[config.mk]
export PLATFORM = asap7
export DESIGN_NAME = multicycle_control
export DESIGN_NICKNAME = d
export VERILOG_FILES = /design/src/rtl/multicycle_control.sv
export SDC_FILE = /design/constraint.sdc
export NUM_CORES = 1
export LEC_CHECK = 0
export BUFFER_PORTS_ARGS = -buffer_cell BUFx2_ASAP7_75t_R
export CORE_MARGIN = 1
export CORE_UTILIZATION = 40
export CORNER = TC
export CTS_BUF_LIST = BUFx8_ASAP7_75t_R
export DETAILED_ROUTE_END_ITERATION = 7
export PLACE_DENSITY = 0.76
export SYNTH_ARGS = -nofsm -noshare
export SYNTH_HDL_FRONTEND = slang
export SYNTH_SLANG_ARGS = --single-unit
[constraint.sdc]
# times in ps, capacitances in fF
create_clock -name clk -period 524 [get_ports clk]
set_clock_uncertainty 10 [all_clocks]
set_input_delay 78.6 -clock clk [delete_from_list [all_inputs] [get_ports clk]]
set_output_delay 78.6 -clock clk [all_outputs]
set_load 0.5 [all_outputs]
[src/rtl/multicycle_control.sv]
// multicycle_control: IF/ID/EX/MEM/WB control FSM for the TSC 16-bit CPU (optional INST_COUNT_EN retire counter)
module multicycle_control #(
  parameter int WORD_W = 16,
  parameter int CNT_W  = 16
) (
  input  logic              clk,
  input  logic              reset,
  input  logic [WORD_W-1:0] instr,
  input  logic              mem_ready,
  output logic              mem_read,
  output logic              mem_write,
  output logic              i_or_d,
  output logic              ir_write,
  output logic              pc_write,
  output logic              pc_write_cond,
  output logic [1:0]        pc_source,
  output logic              alu_mode,
  output logic              alu_src_a,
  output logic [1:0]        alu_src_b,
  output logic              reg_write,
  output logic [1:0]        reg_dst,
  output logic [1:0]        mem_to_reg,
  output logic              wwd_en,
  output logic              is_halted,
  output logic [CNT_W-1:0]  num_inst
);
  typedef enum logic [2:0] {S_IF, S_ID, S_EX, S_MEM, S_WB, S_HALT} state_t;
  localparam logic [3:0] OP_ADI = 4'd4, OP_ORI = 4'd5, OP_LHI = 4'd6, OP_LWD = 4'd7;
  localparam logic [3:0] OP_SWD = 4'd8, OP_JMP = 4'd9, OP_JAL = 4'd10, OP_R = 4'd15;
  state_t state, next;
  logic   retire;
  logic [3:0] op;
  logic [5:0] func;
  logic is_r, is_br, is_lwd, is_swd, is_jmp, is_jal, is_jpr, is_jrl, is_wwd, is_hlt;
  logic unused_bits;
  assign op          = instr[15:12];
  assign func        = instr[5:0];
  assign unused_bits = ^instr[11:6];
  assign is_r   = op == OP_R;
  assign is_br  = op <= 4'd3;
  assign is_lwd = op == OP_LWD;
  assign is_swd = op == OP_SWD;
  assign is_jmp = op == OP_JMP;
  assign is_jal = op == OP_JAL;
  assign is_jpr = is_r && func == 6'd25;
  assign is_jrl = is_r && func == 6'd26;
  assign is_wwd = is_r && func == 6'd28;
  assign is_hlt = is_r && func == 6'd29;
  // Next-state and control outputs; everything forced low while reset is asserted
  always_comb begin
    next          = state;
    retire        = 1'b0;
    mem_read      = 1'b0;
    mem_write     = 1'b0;
    i_or_d        = 1'b0;
    ir_write      = 1'b0;
    pc_write      = 1'b0;
    pc_write_cond = 1'b0;
    pc_source     = 2'd0;
    alu_mode      = 1'b0;
    alu_src_a     = 1'b0;
    alu_src_b     = 2'd0;
    reg_write     = 1'b0;
    reg_dst       = 2'd0;
    mem_to_reg    = 2'd0;
    wwd_en        = 1'b0;
    is_halted     = 1'b0;
    if (!reset) begin
      case (state)
        S_IF: begin
          mem_read = 1'b1;
          if (mem_ready) begin
            ir_write  = 1'b1;
            pc_write  = 1'b1;
            alu_src_b = 2'd1;
            next      = S_ID;
          end
        end
        S_ID: begin
          if (is_jmp || is_jal || is_jpr || is_jrl) begin
            pc_write   = 1'b1;
            pc_source  = (is_jpr || is_jrl) ? 2'd3 : 2'd2;
            reg_write  = is_jal || is_jrl;
            reg_dst    = (is_jal || is_jrl) ? 2'd2 : 2'd0;
            mem_to_reg = (is_jal || is_jrl) ? 2'd2 : 2'd0;
            retire     = 1'b1;
            next       = S_IF;
          end else if (is_wwd) begin
            wwd_en = 1'b1;
            retire = 1'b1;
            next   = S_IF;
          end else if (is_hlt) begin
            retire = 1'b1;
            next   = S_HALT;
          end else
            next = S_EX;
        end
        S_EX: begin
          if (is_br) begin
            alu_mode      = 1'b1;
            alu_src_a     = 1'b1;
            pc_write_cond = 1'b1;
            pc_source     = 2'd1;
            retire        = 1'b1;
            next          = S_IF;
          end else if (is_r || op == OP_ADI || op == OP_ORI) begin
            alu_mode  = 1'b1;
            alu_src_a = 1'b1;
            alu_src_b = op == OP_ADI ? 2'd2 : op == OP_ORI ? 2'd3 : 2'd0;
            next      = S_WB;
          end else if (op == OP_LHI)
            next = S_WB;
          else if (is_lwd || is_swd) begin
            alu_src_a = 1'b1;
            alu_src_b = 2'd2;
            next      = S_MEM;
          end else begin
            retire = 1'b1;
            next   = S_IF;
          end
        end
        S_MEM: begin
          i_or_d    = 1'b1;
          mem_read  = is_lwd;
          mem_write = is_swd;
          if (mem_ready) begin
            retire = is_swd;
            next   = is_lwd ? S_WB : S_IF;
          end
        end
        S_WB: begin
          reg_write  = 1'b1;
          reg_dst    = is_r ? 2'd1 : 2'd0;
          mem_to_reg = is_lwd ? 2'd1 : op == OP_LHI ? 2'd3 : 2'd0;
          retire     = 1'b1;
          next       = S_IF;
        end
        S_HALT: is_halted = 1'b1;
        default: next = S_IF;
      endcase
    end
  end
  // State register
  always_ff @(posedge clk) begin
    if (reset) state <= S_IF;
    else       state <= next;
  end
`ifdef INST_COUNT_EN
  logic [CNT_W-1:0] cnt;
  // Retired-instruction counter, wraps naturally
  always_ff @(posedge clk) begin
    if (reset)       cnt <= '0;
    else if (retire) cnt <= cnt + 1'b1;
  end
  assign num_inst = cnt;
`else
  logic unused_retire;
  assign unused_retire = retire;
  assign num_inst      = '0;
`endif
endmodule

==> results.md, run 1 <==
- Most frequent cells in the layout: BUFx2, INVx1, TIELOx1
- Starting Density: 41.8%
- Max Freq: 2560 MHz
- P_leak: 12.2 nW
- Final WL: 262 microns
- Worst r2r src: state[1]
- Setup crit start kind: register
- Final count of negative-setup-slack endpoints: 0
- CTS clk-pin slew, worst paths: 9 ps
- Commonest non-fill, non-tap cell in the layout: BUFx2
- Min cycle time layout: 391 ps
- Area of the core: 26.9 sq um
- Post-synthesis adder-cell area fraction: 0%
- Placed Cells: 180
- Tcrit/Tclk final: 74.5%
- Syn avg cell area: 0.0953 sq um
- CTS hold repair buffers: 0
- Seq pwr share: 18.7%
- Inserted Diodes: 0
- Max reg flops: 3
- Comb power frac: 37.0%
- Sink Count: 3
- Initial DRC count: 18
- Fin worst setup slack: 133 ps
- Max-Cap Viols: 0
- XOR/XNOR Fraction of Synth Area: 5.71%
- Pint: 0.0378 mW
- Largest Register: state
- Vias: 1068
- Largest net degree at the start of global routing: 14
- DRT antenna net count: 0
- Post-CTS Setup Inserts: 0
- CP cell instances: INVx1 > OR4x1 > OR5x1 > NAND2x1 > BUFx2
- Via-to-Cell Ratio: 5.80
- Setup crit end kind: output port
- Dpl ws: 155 ps
- Share of layout cells above drive strength 1: 42.5%
- Yosys warns: 1
- Slowest stage cell, crit path: DFFHQNx1
- Measured slew at the worst slew-check pin: 104 ps
- Post-Synthesis Cells: 118
- Vias in the first global route: 1012
- RSZ-0062 raised after global routing: false
- # resized after CTS: 0
- Compound-Gate Fraction of Synth Area: 17.8%
- Root buf cell: BUFx8
- Max VDD drop: 2.13 mV
- Sw frac: 29.8%
- Post-DP HPWL: 226 microns
- Hold WC Path Type: in -> reg
- Distinct cells, synth: 27
- Die height: 7.30 microns
- DIE WIDTH: 7.30 microns
- Arrival time worst endpoint: 302 ps
- Status: complete, no violations
- R2R setup slack: 287 ps
- #FFs+latches synth: 3
- Worst Hold Endpoint: state[0]
- Critical path type: reg -> out
- Switching power: 0.0160 mW
- First-pass GRT wire length: 430 microns
- Htree depth: 1
- Clk Latency, worst-skew pair: 40 ps
- Post-synthesis simple-gate area fraction: 44.7%
- Post-route insts no fill: 184
- Core Rows: 19
- Routed wire per std cell: 1.42 microns
- Synthesis-to-finish area growth: 24.3%
- Nets: 166
- 1st-pass router iterations: 3
- Worst Path Max Fanout: 13
- Min Hold Slack: 69.1 ps
- Clock share of power: 44.3%
- FF-to-FF path depth: 4
- Setup TNS: 0 ps
- CTS Buf Count: 3
- IO buf count: 31
- Max_slew headroom: 67.5%
- CTS tree: done
- Netlist Area Pre-Place: 11.2 sq um
- Largest family of logic cells by synthesized area: simple AND/OR/NAND/NOR gates
- Fin. Hold Viols: 0
- Min-Delay Path Depth: 3
- Largest stage delay on the critical path: 92 ps
- DRC: 0
- Largest registers: state (3)
- Die area: 53.3 sq um
- CP required: 435 ps
- Power Density: 3850 nW/um^2
- Total track usage: 6.34%
- I/O pin total: 54
- Clk buf depth: 2
- RD Place Congestion: 0.495
- Worst hold start: reset
- Reg2reg end: state[2]
- GRT overflow: 0
- Final Max Tran Viols: 0
- Sequential area share after synthesis: 7.78%
- Power, Total: 0.0538 mW
[through the flow]
stage	area, sq um	util (%)
floorplan	11.9	-
global placement	13.4	49.9
detailed placement	13.4	49.9
CTS	14.0	52.0
global route	14.0	52.0
finish	14.0	52.0
[routing by layer]
layer  track usage (%)  vias to the layer above  routed length (microns)
M1                   -                      430                        -
M2                12.6                      510                       79
M3                11.8                       90                      121
M4                2.19                       38                       30
M5                4.73                        0                       31
M6                   0                        0                        0
M7                   0                        -                        0
[logic make-up (layout without fill, tap and decap cells)]
logic type             Yosys count  count (layout)
AO/OA/AOI/OAI                   19              19
flip-flops                       3               3
buffers and inverters           40              53
AND/OR/NAND/NOR                 51              51
XOR/XNOR                         4               4
other                            1              16
[power by group through the flow]
stage / clock (mW) / combinational [mW] / sequential (mW)
detailed placement: 0 / 0.0198 / 0.0101
global placement: 0 / 0.0195 / 0.0101
global route: 0.0247 / 0.0209 / 0.0102
CTS: 0.0242 / 0.0198 / 0.0100
finish: 0.0239 / 0.0199 / 0.0100
floorplan: 0 / 0.0198 / 0.00861
[synthesized netlist by cell type]
master,instances,area (sq um)
AND2x2,7,0.612
AND3x1,10,0.875
AND4x1,3,0.306
AND4x2,4,0.467
AND5x1,1,0.117
AND5x2,1,0.292
AO21x1,7,0.612
AO221x1,1,0.146
AO33x2,1,0.146
BUFx2,18,1.31
BUFx4f,1,0.117
BUFx6f,3,0.437
DFFHQNx1,3,0.875
INVx1,18,0.787
NAND2x1,6,0.525
NAND2x2,1,0.146
NOR2x1,5,0.437
OA211x2,4,0.467
OA21x2,5,0.510
OAI21x1,1,0.117
OR2x2,1,0.0875
OR3x1,6,0.525
OR4x1,4,0.408
OR5x1,2,0.233
TIELOx1,1,0.0437
XNOR2x2,1,0.160
XOR2x2,3,0.481
[how the worst max path moves through the flow]
stage	from	endpoint	slack (ps)	cells after the start
2_1_floorplan	instr[14]	wwd_en	195	6
3_3_place_gp	instr[12]	wwd_en	156	7
3_5_place_dp	instr[13]	wwd_en	155	7
4_1_cts	state[0]	mem_to_reg[1]	132	5
5_1_grt	state[0]	mem_to_reg[1]	121	5
6_report	state[0]	mem_to_reg[1]	133	5
[critical path, delay by kind of cell, from the launching register on]
family,cells,cell delay [ps]
buffers and inverters,2,53
flip-flops,1,92
AND/OR/NAND/NOR,3,114
[cell type report]
class | instances | area (sq um)
timing repair buffer | 31 | 2.26
multi-input combinational | 74 | 7.67
sequential | 3 | 0.875
clock inverter | 1 | 0.0437
tap | 38 | 1.11
inverter | 18 | 0.787
tie | 16 | 0.700
clock buffer | 3 | 0.525
fill | 186 | 12.9
Power figures use the tool's default switching activity.
==> inputs of run 2 (changes only) <==
PLACE_DENSITY = 0.79   (was 0.76)
clock period = 320 ps   (was 524 ps; I/O delays follow)
==> results.md, run 2 (synthesis results as in run 1) <==
- Status: complete, no violations
- Vias in the first global route: 1085
- Nets: 172
- Power, Total: 0.0911 mW
- Synthesis-to-finish area growth: 29.1%
- Worst Path Max Fanout: 10
- DIE WIDTH: 7.30 microns
- Via-to-Cell Ratio: 5.94
- Comb power frac: 41.4%
- Final WL: 263 microns
- Share of layout cells above drive strength 1: 45.4%
- GRT overflow: 0
- Fillers: 149
- Largest registers: state (3)
- RSZ-0062 raised after global routing: false
- Critical path type: reg -> out
- Tcrit/Tclk final: 98.4%
- Setup crit start kind: register
- First-pass GRT wire length: 416 microns
- I/O pin total: 54
- Final count of negative-setup-slack endpoints: 0
- Setup crit end kind: output port
- Min cycle time layout: 315 ps
- Post-CTS Setup Inserts: 0
- Largest net degree at the start of global routing: 11
- DRC: 0
- Max_slew headroom: 79.2%
- Design area: 14.5 sq um
- CTS tree: done
- Switching power: 0.0271 mW
- Clk Latency, worst-skew pair: 40 ps
- Post-DP HPWL: 227 microns
- Area of the core: 26.9 sq um
- IO buf count: 31
- CP required: 262 ps
- Fin. Hold Viols: 0
- Max-Cap Viols: 0
- Core Rows: 19
- Clock share of power: 43.1%
- DRT antenna net count: 0
- Clk buf depth: 2
- Commonest non-fill, non-tap cell in the layout: BUFx2
- P_leak: 13.0 nW
- Die height: 7.30 microns
- Power Density: 6280 nW/um^2
- Vias: 1128
- Max Freq: 3180 MHz
- Seq pwr share: 15.5%
- Hold WC Path Type: in -> reg
- # resized after CTS: 0
- Sink Count: 3
- Measured slew at the worst slew-check pin: 66.6 ps
- FF-to-FF path depth: 5
- Setup TNS: 0 ps
- 1st-pass router iterations: 2
- Max VDD drop: 4.34 mV
- Htree depth: 1
- CTS Buf Count: 3
- Largest Register: state
- Pint: 0.0639 mW
- M4 wire length: 28 microns
- M3 wire length: 130 microns
- RD Place Congestion: 0.504
- Top sig layer: M5
- Wl on M2: 77 microns
- Placed Area: 13.9 sq um
- Max reg flops: 3
- Inserted Diodes: 0
- Die area: 53.3 sq um
- Starting Density: 41.8%
- Routed wire per std cell: 1.38 microns
- Arrival time worst endpoint: 257 ps
- Sw frac: 29.8%
- Initial DRC count: 21
- CTS hold repair buffers: 0
- Min-Delay Path Depth: 3
- Total track usage: 5.99%
- Root buf cell: BUFx8
- Most frequent cells in the layout: BUFx2, INVx1, TIELOx1
- Final Max Tran Viols: 0
- CTS clk-pin slew, worst paths: 9 ps
run 2: final cells by class:
| cell class | instances | area (sq um) | area share, % |
|---|---|---|---|
| clock buffer | 3 | 0.525 | 3.62 |
| multi-input combinational | 74 | 7.67 | 52.9 |
| clock inverter | 1 | 0.0437 | 0.302 |
| timing repair buffer | 37 | 2.78 | 19.2 |
| sequential | 3 | 0.875 | 6.03 |
| tie | 16 | 0.700 | 4.82 |
| tap | 38 | 1.11 | 7.64 |
| inverter | 18 | 0.802 | 5.53 |
run 2: worst paths after layout:
kind / from / to / slack, ps
worst max-delay path: state[0] / mem_to_reg[0] / 5
worst min-delay path: reset / state[0] / 41
worst max register to register: state[0] / state[2] / 91
worst min register to register: state[2] / state[0] / 87
run 2: layer usage:
layer	global-route usage, %	vias up
M1	-	442
M2	10.2	559
M3	12.5	88
M4	3.09	39
M5	3.65	0
M6	0	0
M7	0	-
run 2: through the flow:
stage	hold WS [ps]	worst slack (ps)	utilization [%]	std cells
after floorplan	54.5	52.5	-	133
after global placement	81.2	28.8	51.8	186
after detailed placement	83.2	27.8	51.8	186
after CTS	40.2	5.07	53.9	190
after global routing	43.2	0.161	54.0	190
final	41.5	5.22	54.0	190
run 2: power groups by stage:
stage                     clock network, mW  registers (mW)  logic (mW)
after CTS                            0.0394          0.0140      0.0374
after detailed placement                  0          0.0142      0.0373
after floorplan                           0          0.0141      0.0324
after global routing                 0.0404          0.0142      0.0394
after global placement                    0          0.0142      0.0368
final                                0.0392          0.0142      0.0377
run 2: worst max-delay path, stage by stage (launching register included):
cell and delay (ps):
DFFHQNx1 66, BUFx3 36, AND2x2 29, AND3x1 31, AND4x2 36, BUFx2 18
==> inputs of run 3 (changes only) <==
CAP_MARGIN = 20   (was not set)
PLACE_DENSITY = not set   (was 0.79)
PLACE_DENSITY_LB_ADDON = 0.15   (was not set)
RECOVER_POWER = 100   (was not set)
==> results.md, run 3 (synthesis results as in run 1) <==
- I/O pin total: 54
- Vias: 1096
- CTS Buf Count: 3
- Power, Total: 0.0905 mW
- Nets: 172
- Top sig layer: M5
- Clock share of power: 43.0%
- M3 wire length: 121 microns
- Starting Density: 41.8%
- Setup crit start kind: register
- Synthesis-to-finish area growth: 28.8%
- CTS hold repair buffers: 0
- Final Max Tran Viols: 0
- First-pass GRT wire length: 428 microns
- Final count of negative-setup-slack endpoints: 0
- Final WL: 266 microns
- Via-to-Cell Ratio: 5.77
- Clk Latency, worst-skew pair: 40 ps
- RSZ-0062 raised after global routing: false
- Fillers: 188
- Root buf cell: BUFx8
- Inserted Diodes: 0
- Critical path type: reg -> out
- Sw frac: 29.5%
- Post-DP HPWL: 227 microns
- CTS clk-pin slew, worst paths: 9 ps
- Comb power frac: 41.4%
- Max_slew headroom: 78.9%
- Switching power: 0.0267 mW
- Share of layout cells above drive strength 1: 44.7%
- RD Place Congestion: 0.498
- Largest Register: state
- Min cycle time layout: 313 ps
- Total track usage: 6.19%
- Max Freq: 3190 MHz
- DRT antenna net count: 0
- Status: complete, no violations
- Die area: 53.3 sq um
- DRC: 0
- Largest net degree at the start of global routing: 11
- CTS tree: done
- DIE WIDTH: 7.30 microns
- Commonest non-fill, non-tap cell in the layout: BUFx2
- Post-CTS Setup Inserts: 0
- # resized after CTS: 0
- Setup crit end kind: output port
- Vias in the first global route: 1100
- CP required: 262 ps
- Htree depth: 1
- Most frequent cells in the layout: BUFx2, INVx1, TIELOx1
- Measured slew at the worst slew-check pin: 67.4 ps
- GRT overflow: 0
- Max VDD drop: 4.61 mV
- Largest registers: state (3)
- Power Density: 6250 nW/um^2
- Pint: 0.0638 mW
- Seq pwr share: 15.6%
- Multi-input logic area: 7.65 sq um
- Hold WC Path Type: in -> reg
- Arrival time worst endpoint: 255 ps
- Initial DRC count: 26
- M4 wire length: 27 microns
- Worst Path Max Fanout: 10
- Tcrit/Tclk final: 97.8%
- Max-Cap Viols: 0
- Fin. Hold Viols: 0
- Storage element area: 0.875 sq um
- Die height: 7.30 microns
- Clk buf depth: 2
- Area of the core: 26.9 sq um
- Setup TNS: 0 ps
- Core Rows: 19
- Wl on M2: 88 microns
- Sink Count: 3
- Max reg flops: 3
- Routed wire per std cell: 1.40 microns
- 1st-pass router iterations: 2
- IO buf count: 31
- P_leak: 12.9 nW
==> run 3: worst paths after layout <==
path                  from  slack, ps             to  depth (start not counted)
setup / recovery  state[0]          7  mem_to_reg[0]                          5
setup reg to reg  state[0]         93       state[2]                          5
hold reg to reg   state[2]         87       state[0]                          2
hold / removal       reset         39       state[0]                          3
==> run 3: area by class of cell <==
class / instances / share of cell area [%]
inverters: 18 / 5.54
well taps: 38 / 7.65
clock buffers: 3 / 3.63
tie cells: 16 / 4.83
multi-input cells: 74 / 52.9
flip-flops and latches: 3 / 6.04
repair buffers: 37 / 19.1
clock inverters: 1 / 0.302
==> run 3: power groups by stage <==
stage | sequential, mW | clock [mW] | combinational, mW
CTS | 0.0140 | 0.0394 | 0.0375
finish | 0.0142 | 0.0389 | 0.0375
global route | 0.0142 | 0.0404 | 0.0394
global placement | 0.0143 | 0 | 0.0371
detailed placement | 0.0142 | 0 | 0.0374
floorplan | 0.0141 | 0 | 0.0324
==> run 3: per-stage QoR <==
stage,area [sq um],hold WS [ps],instances,setup WS (ps),utilization (%)
finish,14.5,39.1,190,6.91,53.9
global route,14.5,41.0,190,1.52,53.9
CTS,14.5,39.2,190,3.13,53.9
detailed placement,13.9,82.4,186,27.0,51.8
global placement,13.9,81.0,186,27.3,51.8
floorplan,11.9,54.5,133,52.5,-
==> run 3: worst max-delay path, cell delays in order (launching register included) <==
cell      delay (ps)
DFFHQNx1          66
BUFx3             36
AND2x2            29
AND3x1            30
AND4x2            36
BUFx2             18
==> run 3: routing by layer <==
layer / track usage [%] / vias to the layer above
M4: 2.60 / 37
M5: 4.15 / 0
M6: 0 / 0
M2: 11.5 / 542
M1: - / 442
M7: 0 / -
M3: 12.2 / 75
